This design was run with modified .lib files in place of the original ASAP7 PDK's. Gate delays, capacitances and power were changed (see the excerpt below), so these are not the results of the original ASAP7. The PDK's .lef, .gds and wire RC files are unchanged.

===== config.mk =====
export PLATFORM = asap7
export DESIGN_NAME = shift_sub_divide
export DESIGN_NICKNAME = d
export VERILOG_FILES = /design/src/rtl/shift_sub_divide.sv
export SDC_FILE = /design/constraint.sdc
export NUM_CORES = 1
export LEC_CHECK = 0
export BUFFER_PORTS_ARGS = -buffer_cell BUFx2_ASAP7_75t_R
export CORE_MARGIN = 1.2
export CORE_UTILIZATION = 58
export CORNER = TC
export DETAILED_ROUTE_END_ITERATION = 10
export PLACE_DENSITY = 0.92
export SKIP_LAST_GASP = 1
export SYNTH_ARGS = -nofsm -noshare
export SYNTH_HDL_FRONTEND = slang
export SYNTH_SLANG_ARGS = --single-unit
export TC_NLDM_LIB_FILES = /design/modified/asap7sc7p5t_AO_RVT_TT_nldm_211120.lib /design/modified/asap7sc7p5t_INVBUF_RVT_TT_nldm_220122.lib /design/modified/asap7sc7p5t_OA_RVT_TT_nldm_211120.lib /design/modified/asap7sc7p5t_SIMPLE_RVT_TT_nldm_211120.lib /design/modified/asap7sc7p5t_SEQ_RVT_TT_nldm_220123.lib

===== constraint.sdc =====
# times in ps, capacitances in fF
create_clock -name clk -period 570 [get_ports clk]
set_input_delay 114 -clock clk [delete_from_list [all_inputs] [get_ports clk]]
set_output_delay 114 -clock clk [all_outputs]
set_load 1 [all_outputs]

===== src/rtl/shift_sub_divide.sv =====
// shift_sub_divide: 32/16 unsigned restoring divider, one quotient bit per clock with a start/ready handshake.
// Define SHIFT_SUB_DIV_ERR_EN to flag divide-by-zero/overflow and finish those operations after one cycle.
module shift_sub_divide (
  input  logic        clk,
  input  logic        rst_n,
  input  logic [31:0] dividend,
  input  logic [15:0] divisor,
  input  logic        start,
  output logic [15:0] quotient,
  output logic [15:0] remainder,
  output logic        ready,
  output logic        error
);
  typedef enum logic [1:0] {IDLE, RUN, DONE} state_t;
  state_t state_q, state_d;
  logic [16:0] r_q, r_d, t, r_step;
  logic [15:0] q_q, q_d, d_q, d_d, quo_q, quo_d, rem_q, rem_d, q_step;
  logic [3:0] cnt_q, cnt_d;
  logic err_q, err_d, accept, last, ge, ovf, run;
`ifdef SHIFT_SUB_DIV_ERR_EN
  assign ovf = (divisor == 16'd0) || (dividend[31:16] >= divisor);
`else
  assign ovf = 1'b0;
`endif
  assign run    = (state_q == RUN);
  assign accept = ready && start;
  // An error-flagged operation leaves RUN after a single cycle instead of 16 steps
  assign last   = run && ((cnt_q == 4'd15) || err_q);
  always_ff @(posedge clk or negedge rst_n) begin
    if (!rst_n) state_q <= IDLE;
    else        state_q <= state_d;
  end
  always_comb begin
    state_d = state_q;
    if (accept)    state_d = RUN;
    else if (last) state_d = DONE;
  end
  always_comb begin
    ready     = (state_q != RUN);
    quotient  = quo_q;
    remainder = rem_q;
    error     = err_q;
  end
  always_comb begin
    t      = {r_q[15:0], q_q[15]};
    ge     = (t >= {1'b0, d_q});
    r_step = ge ? t - {1'b0, d_q} : t;
    q_step = {q_q[14:0], ge};
    r_d    = accept ? {1'b0, dividend[31:16]} : run ? r_step : r_q;
    q_d    = accept ? dividend[15:0] : run ? q_step : q_q;
    d_d    = accept ? divisor : d_q;
    cnt_d  = accept ? 4'd0 : run ? cnt_q + 4'd1 : cnt_q;
    err_d  = accept ? ovf : err_q;
    quo_d  = !last ? quo_q : err_q ? 16'hFFFF : q_step;
    rem_d  = !last ? rem_q : err_q ? q_q : r_step[15:0];
  end
  always_ff @(posedge clk or negedge rst_n) begin
    if (!rst_n) begin
      r_q   <= '0;
      q_q   <= '0;
      d_q   <= '0;
      cnt_q <= '0;
      err_q <= 1'b0;
      quo_q <= '0;
      rem_q <= '0;
    end else begin
      r_q   <= r_d;
      q_q   <= q_d;
      d_q   <= d_d;
      cnt_q <= cnt_d;
      err_q <= err_d;
      quo_q <= quo_d;
      rem_q <= rem_d;
    end
  end
endmodule


===== asap7_excerpts/config.mk =====
# Some lines of asap7/config.mk
# The design's config.mk overrides what is set with ?=.
export DONT_USE_CELLS          = *x1p*_ASAP7* *xp*_ASAP7*
export DONT_USE_CELLS          += SDF* ICG*
export MIN_ROUTING_LAYER       ?= M2
export MIN_CLK_ROUTING_LAYER   ?= M4
export MAX_ROUTING_LAYER       ?= M7

===== asap7_excerpts/tech.lef =====
# Some lines of asap7/lef/asap7_tech_1x_201209.lef
LAYER M2
  TYPE ROUTING ;
  DIRECTION HORIZONTAL ;
  WIDTH 0.018 ;
  PITCH 0.045 0.036 ;
END M2
LAYER M3
  TYPE ROUTING ;
  DIRECTION VERTICAL ;
  PITCH 0.036 ;
  WIDTH 0.018 ;
END M3
LAYER M4
  TYPE ROUTING ;
  DIRECTION HORIZONTAL ;
  PITCH 0.048 ;
  WIDTH 0.024 ;
END M4
LAYER M5
  TYPE ROUTING ;
  DIRECTION VERTICAL ;
  PITCH 0.048 ;
  WIDTH 0.024 ;
END M5
LAYER M6
  TYPE ROUTING ;
  DIRECTION HORIZONTAL ;
  PITCH 0.064 ;
  WIDTH 0.032 ;
END M6
LAYER M7
  TYPE ROUTING ;
  DIRECTION VERTICAL ;
  PITCH 0.064 ;
  WIDTH 0.032 ;
  TYPE ROUTING ;
  DIRECTION VERTICAL ;
END M7
# Some lines of asap7/lef/asap7sc7p5t_28_R_1x_220121a.lef
SITE asap7sc7p5t
  CLASS CORE ;
  SIZE 0.054 BY 0.270 ;
END asap7sc7p5t

===== asap7_excerpts/setRC.tcl =====
# Some lines of asap7/setRC.tcl
# Resistance in kohm and capacitance in fF, per um of wire. Final timing uses extracted values instead.
set_layer_rc -layer M2 -resistance 4.62311E-02 -capacitance 1.84542E-01
set_layer_rc -layer M3 -resistance 3.63251E-02 -capacitance 1.53955E-01
set_layer_rc -layer M4 -resistance 2.03083E-02 -capacitance 1.89434E-01
set_layer_rc -layer M5 -resistance 1.93005E-02 -capacitance 1.71593E-01
set_layer_rc -layer M6 -resistance 1.18619E-02 -capacitance 1.76146E-01
set_layer_rc -layer M7 -resistance 1.25311E-02 -capacitance 1.47030E-01
set_wire_rc -signal -resistance 3.23151E-02 -capacitance 1.73323E-01
set_wire_rc -clock -resistance 5.13971E-02 -capacitance 1.44549E-01

===== asap7_excerpts/modified/cells.lib =====
/* modified .lib (not the original values) */
/* Excerpt of the modified library that the flow read. It holds, for a selection of cell families,
   the type with the most total area after synthesis of run 1. It also covers part of the worst
   setup path after layout of run 1. Some of that path's arcs have their delay table, with only the
   index points near the path's slews and loads. Where several tables fit an arc's edges, the
   slowest sets its delay; tables that set no delay on this path are left out. Further tables are
   examples, with their first few index points only. Units and nominal conditions, the same in each
   file, are given once. Everything else is left out. */
/* /design/modified/asap7sc7p5t_AO_RVT_TT_nldm_211120.lib (modified) */
library (asap7sc7p5t_AO_RVT_TT_nldm_211120) {
  delay_model : table_lookup;
  capacitive_load_unit (1,ff);
  leakage_power_unit : "1pW";
  time_unit : "1ps";
  voltage_unit : "1V";
  nom_voltage : 0.7;
  lu_table_template (delay_template_7x7_x1) {
    variable_1 : input_net_transition;
    variable_2 : total_output_net_capacitance;
  }
  cell (AO32x1_ASAP7_75t_R) {
    area : 0.11664;
    pin (Y) {
      direction : output;
      function : "(A1 * A2 * A3) + (B1 * B2)";
      timing () {
        related_pin : "A1";
        timing_sense : positive_unate;
        timing_type : combinational;
        when : "(A2 * A3 * B1 * !B2)";
        cell_fall (delay_template_7x7_x1) {
          index_1 ("10, 20, 40");
          index_2 ("1.44, 2.88");
          values ( \
            "47.2618, 55.8274", \
            "50.9483, 59.5058", \
            "58.169, 66.7548" \
          );
        }
      }
    }
    pin (A1) {
      direction : input;
      capacitance : 0.487327;
    }
    pin (A2) {
      direction : input;
      capacitance : 0.404366;
    }
    pin (A3) {
      direction : input;
      capacitance : 0.451367;
    }
    pin (B1) {
      direction : input;
      capacitance : 0.429759;
    }
    pin (B2) {
      direction : input;
      capacitance : 0.389099;
    }
  }
  cell (AOI21x1_ASAP7_75t_R) {
    area : 0.11664;
    leakage_power () {
      value : 154.89;
    }
    pin (Y) {
      direction : output;
      function : "(!A1 * !B) + (!A2 * !B)";
    }
    pin (A1) {
      direction : input;
      capacitance : 1.07914;
    }
    pin (A2) {
      direction : input;
      capacitance : 0.93439;
    }
    pin (B) {
      direction : input;
      capacitance : 1.10034;
    }
  }
}
/* /design/modified/asap7sc7p5t_INVBUF_RVT_TT_nldm_220122.lib (modified) */
library (asap7sc7p5t_INVBUF_RVT_TT_nldm_211120) {
  lu_table_template (delay_template_7x7_x1) {
    variable_1 : input_net_transition;
    variable_2 : total_output_net_capacitance;
  }
  cell (BUFx2_ASAP7_75t_R) {
    area : 0.0729;
    leakage_power () {
      value : 92.7697;
    }
    pin (Y) {
      direction : output;
      function : "A";
    }
    pin (A) {
      direction : input;
      capacitance : 0.373995;
    }
  }
  cell (BUFx6f_ASAP7_75t_R) {
    area : 0.1458;
    pin (Y) {
      direction : output;
      function : "A";
      timing () {
        related_pin : "A";
        timing_sense : positive_unate;
        timing_type : combinational;
        cell_fall (delay_template_7x7_x1) {
          index_1 ("40, 80");
          index_2 ("2.88, 5.76, 11.52, 23.04");
          values ( \
            "33.0012, 35.8188, 40.5362, 48.7164", \
            "43.05, 46.1171, 51.0314, 59.4235" \
          );
        }
      }
    }
    pin (A) {
      direction : input;
      capacitance : 0.842009;
    }
  }
  cell (INVx1_ASAP7_75t_R) {
    area : 0.04374;
    leakage_power () {
      value : 34.2764;
    }
    pin (Y) {
      direction : output;
      function : "!A";
      timing () {
        related_pin : "A";
        timing_sense : negative_unate;
        timing_type : combinational;
        cell_rise (delay_template_7x7_x1) {
          index_1 ("20, 40, 80");
          index_2 ("0.72, 1.44, 2.88");
          values ( \
            "12.5207, 16.4901, 22.8578", \
            "16.9451, 22.3545, 30.495", \
            "22.7705, 30.3732, 41.84" \
          );
        }
      }
    }
    pin (A) {
      direction : input;
      capacitance : 0.570334;
    }
  }
}
/* /design/modified/asap7sc7p5t_OA_RVT_TT_nldm_211120.lib (modified) */
library (asap7sc7p5t_OA_RVT_TT_nldm_211120) {
  lu_table_template (delay_template_7x7_x1) {
    variable_1 : input_net_transition;
    variable_2 : total_output_net_capacitance;
  }
  power_lut_template (power_template_7x7_x1) {
    variable_1 : input_transition_time;
    variable_2 : total_output_net_capacitance;
  }
  cell (OA211x2_ASAP7_75t_R) {
    area : 0.11664;
    leakage_power () {
      value : 99.821;
    }
    pin (Y) {
      direction : output;
      function : "(A1 * B * C) + (A2 * B * C)";
      timing () {
        related_pin : "A2";
        timing_sense : positive_unate;
        timing_type : combinational;
        cell_fall (delay_template_7x7_x1) {
          index_1 ("20, 40");
          index_2 ("1.44, 2.88");
          values ( \
            "42.5943, 47.2998", \
            "50.5203, 55.1674" \
          );
        }
      }
      internal_power () {
        related_pin : "C";
        when : "(!A1 * A2 * B)";
        rise_power (power_template_7x7_x1) {
          index_1 ("5, 10");
          index_2 ("1.44, 2.88, 5.76");
          values ( \
            "0.284624, 0.293973, 0.305918", \
            "0.281642, 0.291202, 0.303968" \
          );
        }
      }
    }
    pin (A1) {
      direction : input;
      capacitance : 0.409997;
    }
    pin (A2) {
      direction : input;
      capacitance : 0.434203;
    }
    pin (B) {
      direction : input;
      capacitance : 0.330802;
    }
    pin (C) {
      direction : input;
      capacitance : 0.339741;
    }
  }
}
/* /design/modified/asap7sc7p5t_SIMPLE_RVT_TT_nldm_211120.lib (modified) */
library (asap7sc7p5t_SIMPLE_RVT_TT_nldm_211120) {
  lu_table_template (delay_template_7x7_x1) {
    variable_1 : input_net_transition;
    variable_2 : total_output_net_capacitance;
  }
  power_lut_template (power_template_7x7_x1) {
    variable_1 : input_transition_time;
    variable_2 : total_output_net_capacitance;
  }
  cell (AND2x2_ASAP7_75t_R) {
    area : 0.08748;
    leakage_power () {
      value : 152.782;
    }
    pin (Y) {
      direction : output;
      function : "(A * B)";
      timing () {
        related_pin : "A";
        timing_sense : positive_unate;
        timing_type : combinational;
        cell_fall (delay_template_7x7_x1) {
          index_1 ("10, 20, 40, 80");
          index_2 ("1.44, 2.88");
          values ( \
            "29.1115, 33.438", \
            "34.0623, 38.2322", \
            "42.9607, 47.2507", \
            "56.2929, 60.8994" \
          );
        }
      }
    }
    pin (A) {
      direction : input;
      capacitance : 0.425327;
    }
    pin (B) {
      direction : input;
      capacitance : 0.463163;
    }
  }
  cell (MAJx2_ASAP7_75t_R) {
    area : 0.13122;
    leakage_power () {
      value : 112.085;
    }
    pin (Y) {
      direction : output;
      function : "(A * B) + (A * C) + (B * C)";
      timing () {
        related_pin : "A";
        timing_sense : positive_unate;
        timing_type : combinational;
        cell_rise (delay_template_7x7_x1) {
          index_1 ("5, 10");
          index_2 ("1.44, 2.88, 5.76");
          values ( \
            "40.9962, 48.2709, 60.6227", \
            "43.7869, 51.0471, 63.3983" \
          );
        }
      }
    }
    pin (A) {
      direction : input;
      capacitance : 0.513951;
    }
    pin (B) {
      direction : input;
      capacitance : 0.969831;
    }
    pin (C) {
      direction : input;
      capacitance : 0.824749;
    }
  }
  cell (NAND2x1_ASAP7_75t_R) {
    area : 0.08748;
    leakage_power () {
      value : 105.833;
    }
    pin (Y) {
      direction : output;
      function : "(!A) + (!B)";
      timing () {
        related_pin : "A";
        timing_sense : negative_unate;
        timing_type : combinational;
        cell_rise (delay_template_7x7_x1) {
          index_1 ("5, 10, 20");
          index_2 ("0.72, 1.44, 2.88");
          values ( \
            "17.6411, 22.6802, 32.5088", \
            "20.5572, 25.7618, 35.5575", \
            "26.7762, 31.8826, 41.7998" \
          );
        }
      }
      internal_power () {
        related_pin : "B";
        rise_power (power_template_7x7_x1) {
          index_1 ("5, 10, 20");
          index_2 ("0.72, 1.44, 2.88");
          values ( \
            "0.193895, 0.201608, 0.207855", \
            "0.186267, 0.19231, 0.1993", \
            "0.178721, 0.183319, 0.190284" \
          );
        }
      }
    }
    pin (A) {
      direction : input;
      capacitance : 0.861459;
    }
    pin (B) {
      direction : input;
      capacitance : 0.861588;
    }
  }
  cell (NOR2x1_ASAP7_75t_R) {
    area : 0.08748;
    leakage_power () {
      value : 45.1345;
    }
    pin (Y) {
      direction : output;
      function : "(!A * !B)";
      timing () {
        related_pin : "A";
        timing_sense : negative_unate;
        timing_type : combinational;
        cell_rise (delay_template_7x7_x1) {
          index_1 ("5, 10, 20");
          index_2 ("0.72, 1.44");
          values ( \
            "10.6356, 13.8507", \
            "12.3586, 15.5991", \
            "15.0944, 18.7002" \
          );
        }
      }
    }
    pin (A) {
      direction : input;
      capacitance : 0.911238;
    }
    pin (B) {
      direction : input;
      capacitance : 0.925634;
    }
  }
  cell (OR3x1_ASAP7_75t_R) {
    area : 0.08748;
    leakage_power () {
      value : 98.7865;
    }
    pin (Y) {
      direction : output;
      function : "(A) + (B) + (C)";
      timing () {
        related_pin : "C";
        timing_sense : positive_unate;
        timing_type : combinational;
        cell_fall (delay_template_7x7_x1) {
          index_1 ("10, 20");
          index_2 ("0.72, 1.44, 2.88");
          values ( \
            "51.461, 57.8273, 68.3592", \
            "55.1576, 61.5151, 72.0034" \
          );
        }
      }
    }
    pin (A) {
      direction : input;
      capacitance : 0.425886;
    }
    pin (B) {
      direction : input;
      capacitance : 0.398205;
    }
    pin (C) {
      direction : input;
      capacitance : 0.398411;
    }
  }
  cell (TIEHIx1_ASAP7_75t_R) {
    area : 0.04374;
    leakage_power () {
      value : 0.99959;
    }
    pin (H) {
      direction : output;
      function : "1";
    }
  }
  cell (XNOR2x1_ASAP7_75t_R) {
    area : 0.17496;
    pin (Y) {
      direction : output;
      function : "(A * B) + (!A * !B)";
      timing () {
        related_pin : "B";
        timing_sense : positive_unate;
        timing_type : combinational;
        when : "A";
        cell_fall (delay_template_7x7_x1) {
          index_1 ("40, 80, 160");
          index_2 ("0.72, 1.44, 2.88");
          values ( \
            "38.4693, 41.8029, 47.9293", \
            "49.2904, 52.7396, 58.9075", \
            "63.9018, 67.6531, 74.1097" \
          );
        }
      }
    }
    pin (A) {
      direction : input;
      capacitance : 1.398;
    }
    pin (B) {
      direction : input;
      capacitance : 1.39504;
    }
  }
  cell (XNOR2x2_ASAP7_75t_R) {
    area : 0.16038;
    leakage_power () {
      value : 175.037;
    }
    pin (Y) {
      direction : output;
      function : "(A * B) + (!A * !B)";
    }
    pin (A) {
      direction : input;
      capacitance : 0.894843;
    }
    pin (B) {
      direction : input;
      capacitance : 0.86512;
    }
  }
}
/* /design/modified/asap7sc7p5t_SEQ_RVT_TT_nldm_220123.lib (modified) */
library (asap7sc7p5t_SEQ_RVT_TT_nldm_220123) {
  lu_table_template (delay_template_7x7) {
    variable_1 : input_net_transition;
    variable_2 : total_output_net_capacitance;
  }
  power_lut_template (passive_power_template_7x1) {
    variable_1 : input_transition_time;
  }
  cell (DFFASRHQNx1_ASAP7_75t_R) {
    area : 0.37908;
    leakage_power () {
      value : 317.411;
    }
    pin (QN) {
      direction : output;
      function : "IQN";
      timing () {
        related_pin : "CLK";
        timing_sense : non_unate;
        timing_type : rising_edge;
        cell_fall (delay_template_7x7) {
          index_1 ("10, 20, 40");
          index_2 ("2.88, 5.76");
          values ( \
            "94.4552, 112.853", \
            "99.0595, 117.461", \
            "106.824, 125.231" \
          );
        }
      }
    }
    pin (CLK) {
      direction : input;
      capacitance : 0.45827;
      internal_power () {
        when : "(!D * !RESETN * !SETN * !QN)";
        rise_power (passive_power_template_7x1) {
          index_1 ("5, 10, 20");
          values ( \
            "0.328427, 0.324853, 0.31885" \
          );
        }
      }
    }
    pin (D) {
      direction : input;
      capacitance : 0.556062;
    }
    pin (RESETN) {
      direction : input;
      capacitance : 0.732392;
    }
    pin (SETN) {
      direction : input;
      capacitance : 1.06866;
    }
    ff (IQN,IQNN) {
      clear : "!SETN";
      clocked_on : "CLK";
      next_state : "!D";
      preset : "!RESETN";
    }
  }
}

The following results are with the modified .lib, not the original.
* Word-level counts from Yosys, hierarchy flattened
Index checks and enable logic that the tools add are counted.
** Storage, ports and cells
- Register bits :: 86
- Bits of input ports :: 51
** Cells by class
- Reduce and logical (&&, ||, !) cells :: 4
- Eq/ne operators :: 3
- Multiplexer cells :: 9
- $add $sub $neg :: 2
- $lt $le $gt $ge :: 1
** Operator list (number)
- 2-to-1 mux 16 bit :: 5
- >= comparator 17 x 16 -> 1 bit :: 1
- subtractor 16 bit :: 1
- 2-to-1 mux 4 bit :: 2
- adder 4 x 1 -> 4 bit, second input constant :: 1
- == test 4 bit, second input constant :: 1
- 2-to-1 mux 2 bit :: 2
- nonzero test 2 bit :: 2
- == test 2 x 1 -> 1 bit, second input constant :: 1
- logical AND 1 bit :: 2
- != test 2 x 1 -> 1 bit, second input constant :: 1

* Logic depth before layout (Yosys ltp)
Gate-level depths: netlist of run 1.
- Depth in word-level cells :: 4
- Gate-level depth with buffers :: 11
- Mapped depth without buffers :: 10

* Least setup slack after synthesis of run 1
OpenSTA, ideal clock, no wires.
- Path kind :: reg2reg
- Start point :: reg d_q[0]
- End point :: reg rem_q[10] (netlist: remainder[10])
- Arrival :: 520.2 ps
- Clock period less this slack :: 530.9 ps
- Setup time :: 10.7 ps
- Slack :: 39.1 ps
- Buffers on the path :: 1
- Stages on the path, launching flop included :: 12
- Cells stage by stage :: DFFASRHQNx1 INVx1 AND2x2 FAx1 MAJx2 OAI21x1 AO211x2 NAND2x1 XOR2x2 OR3x1 OA211x2 BUFx6f
** Between the ends
- Cells in the longest elaborated chain, start to end :: 2
- Elaborated cells between the ends (all ways) :: 3
- Those cells by class :: 1 x add/sub; 1 x order compare; 1 x mux
** Ends and longest elaborated chain
- from (decl) :: RTL line 17 : logic [15:0] q_q, q_d, d_q, d_d, quo_q, quo_d, rem_q, rem_d, q_step;
- from (signal assigned) :: RTL line 61 : d_q <= '0;
- from (signal assigned) :: RTL line 69 : d_q <= d_d;
- subtractor 16 bit or >= comparator 17 x 16 -> 1 bit (tied branches) :: RTL line 47, 46
- 2-to-1 mux 16 bit (*) :: RTL line 47 : r_step = ge ? t - {1'b0, d_q} : t;
- to (signal assigned) :: RTL line 73 : rem_q <= rem_d;
- to (decl) :: RTL line 17
Every way passes the cells marked *; elsewhere a longest branch is shown, timed or not.
A chain may end at the register's enable or synchronous reset.

* Worst setup path after layout of run 1
- Start point :: reg r_q[5]
- End point :: reg r_q[10]
** Between the ends
- Cells in the longest elaborated chain, start to end :: 4
- Elaborated cells between the ends (all ways) :: 5
- Those cells by class :: 1 x add/sub; 1 x order compare; 3 x mux
** Ends and longest elaborated chain
- from (decl) :: RTL line 16 : logic [16:0] r_q, r_d, t, r_step;
- from (signal assigned) :: RTL line 67 : r_q <= r_d;
- subtractor 16 bit or >= comparator 17 x 16 -> 1 bit (tied branches) :: RTL line 47, 46
- 2-to-1 mux 16 bit (*) :: RTL line 47
- 2-to-1 mux 16 bit (*) (2 in a row) :: RTL line 49 : r_d = accept ? {1'b0, dividend[31:16]} : run ? r_step : r_q;
Every way passes the cells marked *; elsewhere a longest branch is shown, timed or not. The select of a mux whose other input is x is not followed.

* The excerpt's cells in the synthesized netlist of run 1
** Cells by type
- DFFASRHQNx1 :: number 86, area of all instances 32.601 µm²
- NAND2x1 :: number 60, area of all instances 5.249 µm²
- OA211x2 :: number 37, area of all instances 4.316 µm²
- AOI21x1 :: number 30, area of all instances 3.499 µm²
- AND2x2 :: number 36, area of all instances 3.149 µm²
- INVx1 :: number 63, area of all instances 2.756 µm²
- XNOR2x2 :: number 17, area of all instances 2.726 µm²
- NOR2x1 :: number 25, area of all instances 2.187 µm²
- BUFx2 :: number 28, area of all instances 2.041 µm²
- OR3x1 :: number 12, area of all instances 1.050 µm²
- BUFx6f :: number 7, area of all instances 1.021 µm²
- XNOR2x1 :: number 5, area of all instances 0.875 µm²
- MAJx2 :: number 5, area of all instances 0.656 µm²
- AO32x1 :: number 3, area of all instances 0.350 µm²
- TIEHIx1 :: number 1, area of all instances 0.044 µm²
- other types (26) :: number 134, area of all instances 15.134 µm²
- total :: number 549, area of all instances 77.653 µm²

* Worst setup path after layout of run 1, arc by arc
Extracted parasitics: loads include the wires, and delays are computed at the effective capacitance, not at the whole load.
** Start of the path
- Path kind :: reg2reg
- Clock arrival at the launching flip-flop :: 77.3 ps
** Arc by arc
- DFFASRHQNx1 :: timing arc CLK->QN, transitions rise->fall, input wire delay 0.0 ps, input slew 32.6 ps, load capacitance 5.46 fF, cell delay 120.2 ps
- XNOR2x1 :: timing arc B->Y, transitions fall->fall, input wire delay 0.5 ps, input slew 77.2 ps, load capacitance 2.02 fF, cell delay 54.4 ps
- AND2x2 :: timing arc A->Y, transitions fall->fall, input wire delay 0.2 ps, input slew 39.0 ps, load capacitance 0.68 fF, cell delay 40.2 ps
- AO32x1 :: timing arc A1->Y, transitions fall->fall, input wire delay 0.1 ps, input slew 11.2 ps, load capacitance 2.22 fF, cell delay 52.2 ps
- OA211x2 :: timing arc A2->Y, transitions fall->fall, input wire delay 0.3 ps, input slew 33.7 ps, load capacitance 1.69 fF, cell delay 48.8 ps
- OR3x2 :: timing arc B->Y, transitions fall->fall, input wire delay 0.1 ps, input slew 19.3 ps, load capacitance 4.24 fF, cell delay 79.2 ps
- BUFx6f :: timing arc A->Y, transitions fall->fall, input wire delay 0.3 ps, input slew 44.6 ps, load capacitance 6.51 fF, cell delay 37.2 ps
- OR3x1 :: timing arc C->Y, transitions fall->fall, input wire delay 0.2 ps, input slew 16.7 ps, load capacitance 0.79 fF, cell delay 54.5 ps
- INVx1 :: timing arc A->Y, transitions fall->rise, input wire delay 0.1 ps, input slew 23.2 ps, load capacitance 0.73 fF, cell delay 13.3 ps
- OR3x1 :: timing arc B->Y, transitions rise->rise, input wire delay 0.1 ps, input slew 14.3 ps, load capacitance 0.75 fF, cell delay 30.0 ps
** At the end point
- Arrival :: 609.2 ps
- Required time :: 626.1 ps
- Slack :: 16.8 ps

The following results are with the modified .lib, not the original.
==> run summary, run 1 <==
STA
-------------------------------------------------------------------------------------------
Ratio of final minimum period to clock period ................................        97.1%
Final hold vios ..............................................................            0
Fin. max-slew vios ...........................................................            0
RSZ-0062 raised after global routing .........................................           no
Final clock skew .............................................................      6.26 ps
Sum Neg Setup Slack ..........................................................         0 ps
Max_slew headroom ............................................................        32.1%
Min Clock Period, post-route .................................................       553 ps
Maximum frequency from static timing analysis ................................     1.81 GHz
Transition time of the tightest slew-check pin ...............................       217 ps
Final setup violation count ..................................................            0

CTS
-------------------------------------------------------------------------------------------
Maximum level of the CTS H-tree ..............................................            3
CTS tree .....................................................................        built
Worst-Skew Late Latency ......................................................        79 ps
Clock Path Buffers ...........................................................            2
Cts bufs inserted ............................................................            9
Clock edge transition at the registers on the reported setup and hold paths ..        33 ps
CTS-repair resized insts .....................................................            0
Number of sinks driven by the clock tree .....................................           86
Hold_buf cts .................................................................            0
Postcts setup bufs ...........................................................            0
Master cell of the clock root buffer ......................................... BUFx4_ASAP7_75t_R

YOSYS
-------------------------------------------------------------------------------------------
Most common cell in the synthesized netlist .................................. DFFASRHQNx1_ASAP7_75t_R
Synth unique cells ...........................................................           41
Synthesized area .............................................................     77.7 µm²
Async set or reset register ratio after synthesis ............................         100%
Syn Inst Count ...............................................................          549
Largest cells by area after synthesis ........................................ DFFASRHQNx1_ASAP7_75t_R (42%), NAND2x1_ASAP7_75t_R (6.8%), OA211x2_ASAP7_75t_R (5.6%), AOI21x1_ASAP7_75t_R (4.5%), AO21x1_ASAP7_75t_R (4.2%)
Count of warnings emitted by yosys ...........................................            1
Number of register bits inferred by synthesis ................................           86
Cell accounting for the most synthesized area ................................ DFFASRHQNx1_ASAP7_75t_R
Synth top area share .........................................................        42.0%
Most frequent cells after synthesis .......................................... DFFASRHQNx1_ASAP7_75t_R (86), INVx1_ASAP7_75t_R (63), NAND2x1_ASAP7_75t_R (60)
Mean post-synth cell area ....................................................    0.141 µm²
Primary flip-flop cell chosen by synthesis mapping ........................... DFFASRHQNx1_ASAP7_75t_R
Share of the yosys chip area belonging to registers ..........................        42.0%

PLACED DESIGN
-------------------------------------------------------------------------------------------
Cell area after placement ....................................................     88.6 µm²
Number of buffers added on ports .............................................           83
Global placer's final weighted congestion ....................................        0.571
DP Wirelength ................................................................      1190 µm

ROUTE
-------------------------------------------------------------------------------------------
Remaining DRCs ...............................................................            0
Detailed-route via count .....................................................         5585
Number of nets still failing antenna checks after routing ....................            0
Wire per inst ................................................................      2.00 µm
Number of design-rule violations left by the first detailed-router iteration .          221
Wirelength, routed ...........................................................      1590 µm
Via density ..................................................................         7.04
First-pass detailed-route iteration total ....................................            4

WORST SETUP PATH
-------------------------------------------------------------------------------------------
Setup crit end kind ..........................................................         flop
Biggest cell delay along the critical path ...................................       120 ps
Cell occurring most often along the worst timing path ........................ OR3x1_ASAP7_75t_R
Largest fanout on the critical path ..........................................           10
Flop-to-flop setup slack .....................................................        17 ps
Worst-path cell chain ........................................................ XNOR2x1, AND2x2, AO32x1, OA211x2, OR3x2, BUFx6f, OR3x1, INVx1, OR3x1
Library cell contributing the largest single delay on the critical path ...... DFFASRHQNx1_ASAP7_75t_R
Data required time of the worst path .........................................       626 ps
Startpoint-to-endpoint class of the critical path ............................   reg -> reg
Startpoint types .............................................................         flop
Arrival time of data at the critical path endpoint ...........................       609 ps

FINAL LAYOUT
-------------------------------------------------------------------------------------------
Post-Layout Inst Area ........................................................     91.1 µm²
Total inserted antenna cells .................................................            0
Fin nets .....................................................................          756
Growth of design area from synthesis to finish ...............................        17.4%
Filler Cells Inserted ........................................................          627
Fraction of final layout cells with drive strength greater than 1 ............        37.1%

FLOORPLAN
-------------------------------------------------------------------------------------------
Total die area ...............................................................      195 µm²
Cell row count ...............................................................           42
Overall die height ...........................................................      14.0 µm
Total I/O pin count ..........................................................           85
Die extent in x ..............................................................      14.0 µm
Starting Density .............................................................        59.5%
Core Footprint ...............................................................      130 µm²

OUTCOME
-------------------------------------------------------------------------------------------
Result of the run ............................................................    completed

GLOBAL ROUTE
-------------------------------------------------------------------------------------------
Remaining Overflow, GRT ......................................................            0
Pin count of the biggest net entering global routing .........................           87
Number of global-route vias before repair ....................................         5194
Global router's overall resource usage .......................................        10.2%
First-pass GRT wire length ...................................................      2560 µm

PWR
-------------------------------------------------------------------------------------------
LEAKAGE ......................................................................      56.0 nW
Worst IR Drop VDD ............................................................    0.00670 V
Power density over cell area ................................................. 19100 nW/µm²

WORST HOLD PATH
-------------------------------------------------------------------------------------------
Min-Delay Path Class .........................................................  in -> async

RUN
-------------------------------------------------------------------------------------------
Maximum Capacitance Violations ...............................................            0

==> registers in the layout (all words and copies together), names as in the netlist <==
register and cells:
remainder 16, quotient 16, r_q 16, cnt_q 4
q_q 16, d_q 16, state_q 2
==> power by group <==
part / leakage (nW) / total (mW) / internal, mW / switching [mW]
Sequential: 17.2 / 0.484 / 0.402 / 0.0819
Combinational: 36.7 / 1.10 / 0.680 / 0.421
Clock: 2.18 / 0.153 / 0.0866 / 0.0666
==> placed cells by master (no fill, tap or decap), types with 2 or more instances in the layout <==
master                   count
AOI22x1_ASAP7_75t_R          4
AOI21x1_ASAP7_75t_R         30
AND2x2_ASAP7_75t_R          36
XNOR2x1_ASAP7_75t_R          5
AO221x1_ASAP7_75t_R          4
MAJx2_ASAP7_75t_R            5
AND3x1_ASAP7_75t_R           7
DFFASRHQNx1_ASAP7_75t_R     86
BUFx2_ASAP7_75t_R           82
AO22x1_ASAP7_75t_R           9
NAND2x1_ASAP7_75t_R         60
XOR2x2_ASAP7_75t_R           8
BUFx4_ASAP7_75t_R            9
AND4x1_ASAP7_75t_R           2
OA22x2_ASAP7_75t_R           3
BUFx24_ASAP7_75t_R           2
OR3x1_ASAP7_75t_R           12
BUFx6f_ASAP7_75t_R          17
AO32x1_ASAP7_75t_R           3
OA211x2_ASAP7_75t_R         37
OR2x2_ASAP7_75t_R            5
AO21x1_ASAP7_75t_R          37
XNOR2x2_ASAP7_75t_R         17
NOR2x1_ASAP7_75t_R          25
INVx6_ASAP7_75t_R            2
OA21x2_ASAP7_75t_R          28
TIEHIx1_ASAP7_75t_R         86
INVx1_ASAP7_75t_R           63
OAI21x1_ASAP7_75t_R          8
AO222x2_ASAP7_75t_R          2
==> final cells by class <==
cell class,count,area (µm²),share of cell area (%)
Inverter,63,2.76,3.02
Clock buffer,11,1.79,1.97
Tie cell,87,3.81,4.18
Sequential cell,86,32.6,35.8
Timing Repair Buffer,100,8.54,9.37
Tap cell,84,2.45,2.69
Multi-Input combinational cell,357,38.4,42.2
Clock inverter,5,0.773,0.848
==> path summary, 6_finish.rpt <==
kind / start / endpoint / cells past startpoint
min: rst_n / d_q[15]$_DFFE_PN0P_ / 2
min reg2reg: q_q[14]$_DFFE_PN0P_ / q_q[15]$_DFFE_PN0P_ / 1
min in group clk: start / state_q[1]$_DFFE_PN0P_ / 2
max reg2reg: r_q[5]$_DFFE_PN0P_ / r_q[10]$_DFFE_PN0P_ / 9
max in group asynchronous: rst_n / remainder[2]$_DFFE_PN0P_ / 2
max: r_q[5]$_DFFE_PN0P_ / r_q[10]$_DFFE_PN0P_ / 9
==> cells by family (layout without fill, tap and decap cells) <==
logic type      Yosys count  count (layout)  share of synthesized area, %
compound gates          169             169                          24.7
simple gates            152             152                          17.4
buf+inv                 104             179                          8.43
flops                    86              86                          42.0
xor+xnor                 30              30                          6.29
fa+ha+maj                 6               6                          1.11
other cells               2              87                         0.113
==> metrics by stage <==
stage / util, % / power (mW) / instances / setup WS, ps / hold WS [ps]
finish: 69.9 / 1.74 / 793 / 16.8 / 47.6
global route: 69.9 / 1.79 / 793 / 3.51 / 46.3
CTS: 69.9 / 1.73 / 793 / 19.8 / 49.2
detailed placement: 67.9 / 1.58 / 777 / 21.8 / 84.2
global placement: 67.9 / 1.56 / 777 / 37.1 / 83.9
floorplan: - / 1.46 / 634 / 39.1 / 80.6
==> per-layer routing <==
layer,vias up,wire (µm),GRT usage [%]
M1,2041,-,-
M2,3037,514,22.2
M3,432,814,20.9
M4,75,173,2.32
M5,0,83,4.34
M6,0,0,0
M7,-,0,0
==> worst max-delay path, delay by kind of cell, from the launching register on <==
kind | cells | cell delay (ps)
and+or+nand+nor | 4 | 204
DFF | 1 | 120
AOI/OAI and AO/OA | 2 | 101
xor gates and xnor gates | 1 | 54
buffers and inverters | 2 | 51
Power figures use the tool's default switching activity.
==> run 2, diff against run 1 <==
Settings changed: BUFFER_PORTS_ARGS -buffer_cell BUFx2_ASAP7_75t_R to unset, CORE_UTILIZATION 58 to 60, DONT_BUFFER_PORTS set to 1, PLACE_DENSITY 0.92 to 0.88.
Clock period 570 ps to 530 ps, I/O delays scaled along.
The following results are with the modified .lib, not the original.
==> run summary, run 2 (synthesis results as in run 1) <==
STA
-------------------------------------------------------------------------------------------
Max_slew headroom ............................................................        33.2%   was 32.1%
RSZ-0062 raised after global routing .........................................          yes   was no
Fin. max-slew vios ...........................................................            0   unchanged
Maximum frequency from static timing analysis ................................     1.88 GHz   was 1.81 GHz
Min Clock Period, post-route .................................................       533 ps   was 553 ps
Final hold vios ..............................................................            0   unchanged
Transition time of the tightest slew-check pin ...............................       214 ps   was 217 ps
Sum Neg Setup Slack ..........................................................     -4.39 ps   was 0 ps
Final setup violation count ..................................................            3   was 0
Final clock skew .............................................................      5.34 ps   was 6.26 ps
Ratio of final minimum period to clock period ................................         100%   was 97.1%
Least setup slack across all paths after layout ..............................     -2.53 ps   was 16.8 ps

GLOBAL ROUTE
-------------------------------------------------------------------------------------------
Pin count of the biggest net entering global routing .........................           87   unchanged
First-pass GRT wire length ...................................................      2390 µm   was 2560 µm
Number of global-route vias before repair ....................................         4752   was 5194
Global router's overall resource usage .......................................        9.64%   was 10.2%
Remaining Overflow, GRT ......................................................            0   unchanged

FLOORPLAN
-------------------------------------------------------------------------------------------
Overall die height ...........................................................      13.8 µm   was 14.0 µm
Core Footprint ...............................................................      125 µm²   was 130 µm²
Starting Density .............................................................        62.2%   was 59.5%
Total die area ...............................................................      190 µm²   was 195 µm²
Cell row count ...............................................................           41   was 42
Total I/O pin count ..........................................................           85   unchanged
Die extent in x ..............................................................      13.8 µm   was 14.0 µm

RUN
-------------------------------------------------------------------------------------------
Maximum Capacitance Violations ...............................................            0   unchanged

CTS
-------------------------------------------------------------------------------------------
Cts bufs inserted ............................................................            9   unchanged
Maximum level of the CTS H-tree ..............................................            3   unchanged
CTS tree .....................................................................        built   unchanged
Clock Path Buffers ...........................................................            2   unchanged
Clock edge transition at the registers on the reported setup and hold paths ..        32 ps   was 33 ps
Master cell of the clock root buffer ......................................... BUFx4_ASAP7_75t_R   unchanged
Number of sinks driven by the clock tree .....................................           86   unchanged
Worst-Skew Late Latency ......................................................        78 ps   was 79 ps

FINAL LAYOUT
-------------------------------------------------------------------------------------------
Fraction of final layout cells with drive strength greater than 1 ............        30.5%   was 37.1%
Finished Core Util ...........................................................        69.4%   was 69.9%
Growth of design area from synthesis to finish ...............................        11.7%   was 17.4%
Most frequent cells in the layout ............................................ DFFASRHQNx1_ASAP7_75t_R (86), TIEHIx1_ASAP7_75t_R (86), INVx1_ASAP7_75t_R (63)   was DFFASRHQNx1_ASAP7_75t_R (86), TIEHIx1_ASAP7_75t_R (86), BUFx2_ASAP7_75t_R (82)
Total inserted antenna cells .................................................            0   unchanged
Fin nets .....................................................................          688   was 756
Final std cells w/o fill .....................................................          722   was 793

WORST SETUP PATH
-------------------------------------------------------------------------------------------
Path depth of the worst reg2reg path .........................................           10   was 9
Data required time of the worst path .........................................       601 ps   was 626 ps
Library cell contributing the largest single delay on the critical path ...... DFFASRHQNx1_ASAP7_75t_R   unchanged
Largest fanout on the critical path ..........................................            3   was 10
Arrival time of data at the critical path endpoint ...........................       604 ps   was 609 ps
Biggest cell delay along the critical path ...................................        92 ps   was 120 ps
Worst-path cell chain ........................................................ INVx1, AND2x2, FAx1, MAJx2, OAI21x1, AO211x2, AOI21x1, OR3x1, AO31x2, OA21x2   was XNOR2x1, AND2x2, AO32x1, OA211x2, OR3x2, BUFx6f, OR3x1, INVx1, OR3x1
Startpoint-to-endpoint class of the critical path ............................   reg -> reg   unchanged
Setup crit end kind ..........................................................         flop   unchanged
Startpoint types .............................................................         flop   unchanged

ROUTE
-------------------------------------------------------------------------------------------
First-pass detailed-route iteration total ....................................            4   unchanged
Wirelength, routed ...........................................................      1500 µm   was 1590 µm
Via density ..................................................................         7.23   was 7.04
Detailed-route via count .....................................................         5221   was 5585
Remaining DRCs ...............................................................            0   unchanged
Number of design-rule violations left by the first detailed-router iteration .          155   was 221
Number of nets still failing antenna checks after routing ....................            0   unchanged
Wire per inst ................................................................      2.08 µm   was 2.00 µm

OUTCOME
-------------------------------------------------------------------------------------------
Violations in the final reports .............................................. setup timing
Result of the run ............................................................ complete, but fails checks   was completed

PLACED DESIGN
-------------------------------------------------------------------------------------------
Post-placement worst setup slack .............................................     -1.10 ps   was 21.8 ps
Number of buffers added on ports .............................................            0   was 83
DP Wirelength ................................................................      1110 µm   was 1190 µm
Number of placed cells counting well taps ....................................          697   was 777
Global placer's final weighted congestion ....................................        0.586   was 0.571

WORST HOLD PATH
-------------------------------------------------------------------------------------------
Min-Delay Path Class .........................................................  in -> async   unchanged

-- run 2: cell types whose count changed in the layout (fill, tap and decap cells not counted), sizes merged --
| cell | change |
|---|---|
| BUF | -68 |
| CKINVDC | -1 |
-- run 2: cell type report --
| type | instances | area (µm²) |
|---|---|---|
| Tap cell | 82 | 2.39 |
| Sequential cell | 86 | 32.6 |
| Clock buffer | 11 | 1.56 |
| Tie cell | 87 | 3.81 |
| Multi-Input combinational cell | 357 | 38.5 |
| Timing Repair Buffer | 32 | 4.69 |
| Fill cell | 593 | 38.2 |
| Inverter | 63 | 2.76 |
| Clock inverter | 4 | 0.365 |
-- run 2: timing repair --
item / CTS / global route
setup buffers: 1 / 8
endpoints found under the hold margin: 86 / 0
setup endpoints to repair: 3 / 15
pin swaps: 0 / 6
hold buffers: 1 / 0
-- run 2: routing by layer --
| metal | GRT usage, % | wire length (µm) | vias up |
|---|---|---|---|
| M1 | - | - | 1905 |
| M2 | 20.7 | 489 | 2866 |
| M3 | 19.2 | 756 | 378 |
| M4 | 3.75 | 179 | 72 |
| M5 | 3.85 | 76 | 0 |
| M6 | 0 | 0 | 0 |
| M7 | 0 | 0 | - |
-- run 2: through the flow --
step / area (µm²) / hold WS (ps)
3_5_place_dp: 83.2 / 78.5
2_1_floorplan: 81.4 / 77.0
5_1_grt: 86.7 / 12.9
3_3_place_gp: 83.2 / 78.4
6_report: 86.7 / 14.6
4_1_cts: 85.4 / 14.0
-- run 2: worst paths after layout --
path / start / to / slack [ps]
min in group clk: start / state_q[1]$_DFFE_PN0P_ / 22
worst min-delay path: rst_n / quotient[4]$_DFFE_PN0P_ / 15
worst min register to register: remainder[11]$_DFFE_PN0P_ / remainder[11]$_DFFE_PN0P_ / 84
worst max-delay path: d_q[0]$_DFFE_PN0P_ / r_q[12]$_DFFE_PN0P_ / -3
worst max register to register: d_q[0]$_DFFE_PN0P_ / r_q[12]$_DFFE_PN0P_ / -3
max in group asynchronous: rst_n / r_q[5]$_DFFE_PN0P_ / 436
-- run 2: critical path: cells and delay by family, from the launching register on --
kind	cells	cell delay (ps)
adders and majority gates	2	129
AOI/OAI and AO/OA	5	182
DFF	1	92
buffers and inverters	1	21
and+or+nand+nor	2	101
Power of run 2 is not shown: default switching activity piles up to over one toggle a cycle in this logic, so the estimate is an artifact.
==> run 3, diff against run 2 <==
Settings changed: CTS_BUF_LIST set to BUFx8_ASAP7_75t_R, SLEW_MARGIN set to 20.
The following results are with the modified .lib, not the original.
==> run summary, run 3 (synthesis results as in run 1) <==
OUTCOME
-------------------------------------------------------------------------------------------
Result of the run ............................................................    completed   was complete, but fails checks

FINAL LAYOUT
-------------------------------------------------------------------------------------------
Growth of design area from synthesis to finish ...............................        11.3%   was 11.7%
Finished Core Util ...........................................................        69.2%   was 69.4%
Post-Layout Inst Area ........................................................     86.4 µm²   was 86.7 µm²
Fraction of final layout cells with drive strength greater than 1 ............        30.3%   was 30.5%
Fin nets .....................................................................          686   was 688
Total inserted antenna cells .................................................            0   unchanged
Most frequent cells in the layout ............................................ DFFASRHQNx1_ASAP7_75t_R (86), TIEHIx1_ASAP7_75t_R (86), INVx1_ASAP7_75t_R (63)   unchanged

WORST HOLD PATH
-------------------------------------------------------------------------------------------
Min-Delay Path Class .........................................................  in -> async   unchanged

STA
-------------------------------------------------------------------------------------------
Final clock skew .............................................................      4.01 ps   was 5.34 ps
Transition time of the tightest slew-check pin ...............................       103 ps   was 214 ps
Fin. max-slew vios ...........................................................            0   unchanged
Maximum frequency from static timing analysis ................................     1.89 GHz   was 1.88 GHz
Min Clock Period, post-route .................................................       529 ps   was 533 ps
RSZ-0062 raised after global routing .........................................          yes   unchanged
Sum Neg Setup Slack ..........................................................         0 ps   was -4.39 ps
Max_slew headroom ............................................................        67.9%   was 33.2%
Ratio of final minimum period to clock period ................................        99.8%   was 100%
Final hold vios ..............................................................            0   unchanged
Worst slack on hold paths ....................................................      5.59 ps   was 14.6 ps
Final setup violation count ..................................................            0   was 3

FLOORPLAN
-------------------------------------------------------------------------------------------
Die extent in x ..............................................................      13.8 µm   unchanged
Core Footprint ...............................................................      125 µm²   unchanged
Total I/O pin count ..........................................................           85   unchanged
Starting Density .............................................................        62.2%   unchanged
Overall die height ...........................................................      13.8 µm   unchanged
Cell row count ...............................................................           41   unchanged
Total die area ...............................................................      190 µm²   unchanged

ROUTE
-------------------------------------------------------------------------------------------
First-pass detailed-route iteration total ....................................            4   unchanged
Wire per inst ................................................................      2.08 µm   about the same
Number of design-rule violations left by the first detailed-router iteration .          170   was 155
Wirelength, routed ...........................................................      1500 µm   about the same
Remaining DRCs ...............................................................            0   unchanged
Number of nets still failing antenna checks after routing ....................            0   unchanged
Via density ..................................................................         7.21   was 7.23
Detailed-route via count .....................................................         5192   was 5221

GLOBAL ROUTE
-------------------------------------------------------------------------------------------
Remaining Overflow, GRT ......................................................            0   unchanged
M4 Resource Use GR ...........................................................        3.54%   was 3.75%
M3 GRT Util ..................................................................        19.0%   was 19.2%
M2 track utilization from global routing .....................................        20.7%   about the same
Pin count of the biggest net entering global routing .........................           87   unchanged
First-pass GRT wire length ...................................................      2380 µm   was 2390 µm
Global router's overall resource usage .......................................        9.63%   was 9.64%
Number of global-route vias before repair ....................................         4734   was 4752
Most Used Layer, Global Route ................................................           M2   unchanged

WORST SETUP PATH
-------------------------------------------------------------------------------------------
Largest fanout on the critical path ..........................................            3   unchanged
Setup crit end kind ..........................................................         flop   unchanged
Startpoint types .............................................................         flop   unchanged
Startpoint-to-endpoint class of the critical path ............................   reg -> reg   unchanged
Path depth of the worst reg2reg path .........................................           10   unchanged
Data required time of the worst path .........................................       572 ps   was 601 ps
Arrival time of data at the critical path endpoint ...........................       571 ps   was 604 ps

PLACED DESIGN
-------------------------------------------------------------------------------------------
Cell area after placement ....................................................     83.2 µm²   unchanged
Global placer's final weighted congestion ....................................        0.586   unchanged
Number of buffers added on ports .............................................            0   unchanged
DP Wirelength ................................................................      1110 µm   unchanged

CTS
-------------------------------------------------------------------------------------------
Number of sinks driven by the clock tree .....................................           86   unchanged
Master cell of the clock root buffer ......................................... BUFx8_ASAP7_75t_R   was BUFx4_ASAP7_75t_R
Worst-Skew Late Latency ......................................................        65 ps   was 78 ps
Clock edge transition at the registers on the reported setup and hold paths ..        21 ps   was 32 ps
Maximum level of the CTS H-tree ..............................................            3   unchanged
Clock Path Buffers ...........................................................            2   unchanged
Cts bufs inserted ............................................................            9   unchanged
CTS tree .....................................................................        built   unchanged

RUN
-------------------------------------------------------------------------------------------
Maximum Capacitance Violations ...............................................            0   unchanged

==> run 3: metal layers <==
layer | wire (µm) | vias up | share of wire (%)
M1 | - | 1901 | -
M7 | 0 | - | 0
M4 | 183 | 74 | 12
M5 | 80 | 0 | 5.3
M6 | 0 | 0 | 0
M3 | 749 | 375 | 50
M2 | 487 | 2842 | 32
==> run 3: critical path: stages, from the launching register on <==
cell	delay (ps)
DFFASRHQNx1_ASAP7_75t_R	88
INVx1_ASAP7_75t_R	21
AND2x2_ASAP7_75t_R	33
FAx1_ASAP7_75t_R	44
MAJx2_ASAP7_75t_R	85
OAI21x1_ASAP7_75t_R	28
AO211x2_ASAP7_75t_R	63
NAND2x2_ASAP7_75t_R	21
AO21x1_ASAP7_75t_R	39
XOR2x2_ASAP7_75t_R	50
OA211x2_ASAP7_75t_R	33
==> run 3: layout make-up <==
class / instances / area, µm²
clock buffers: 9 / 1.57
clock inverters: 6 / 0.496
fillers: 600 / 38.5
inverters: 63 / 2.76
multi-input cells: 357 / 38.5
flip-flops and latches: 86 / 32.6
well taps: 82 / 2.39
tie cells: 87 / 3.81
repair buffers: 30 / 4.30
==> run 3: repair_timing <==
| action | CTS | global route |
|---|---|---|
| setup buffers | 1 | 6 |
| pin swaps | 0 | 4 |
| hold buffers | 0 | 1 |
| setup endpoints to repair | 2 | 11 |
| hold endpoints to repair | 0 | 2 |
| resized for setup | 0 | 1 |
==> run 3: worst paths after layout <==
kind | slack [ps] | to | start
max in group asynchronous | 483 | quotient[4]$_DFFE_PN0P_ | rst_n
min in group clk | 41 | state_q[1]$_DFFE_PN0P_ | start
setup reg to reg | 1 | remainder[14]$_DFFE_PN0P_ | d_q[0]$_DFFE_PN0P_
hold / removal | 6 | quotient[3]$_DFFE_PN0P_ | rst_n
hold reg to reg | 84 | remainder[11]$_DFFE_PN0P_ | remainder[11]$_DFFE_PN0P_
setup / recovery | 1 | remainder[14]$_DFFE_PN0P_ | d_q[0]$_DFFE_PN0P_
==> run 3: metrics by stage <==
step                      instances  worst slack, ps
after floorplan                 634             2.24
after global placement          697             14.9
after detailed placement        697            -1.10
after CTS                       713            0.786
after global routing            720            -14.5
final                           720             1.02
Power of run 3 is left out for the same reason.
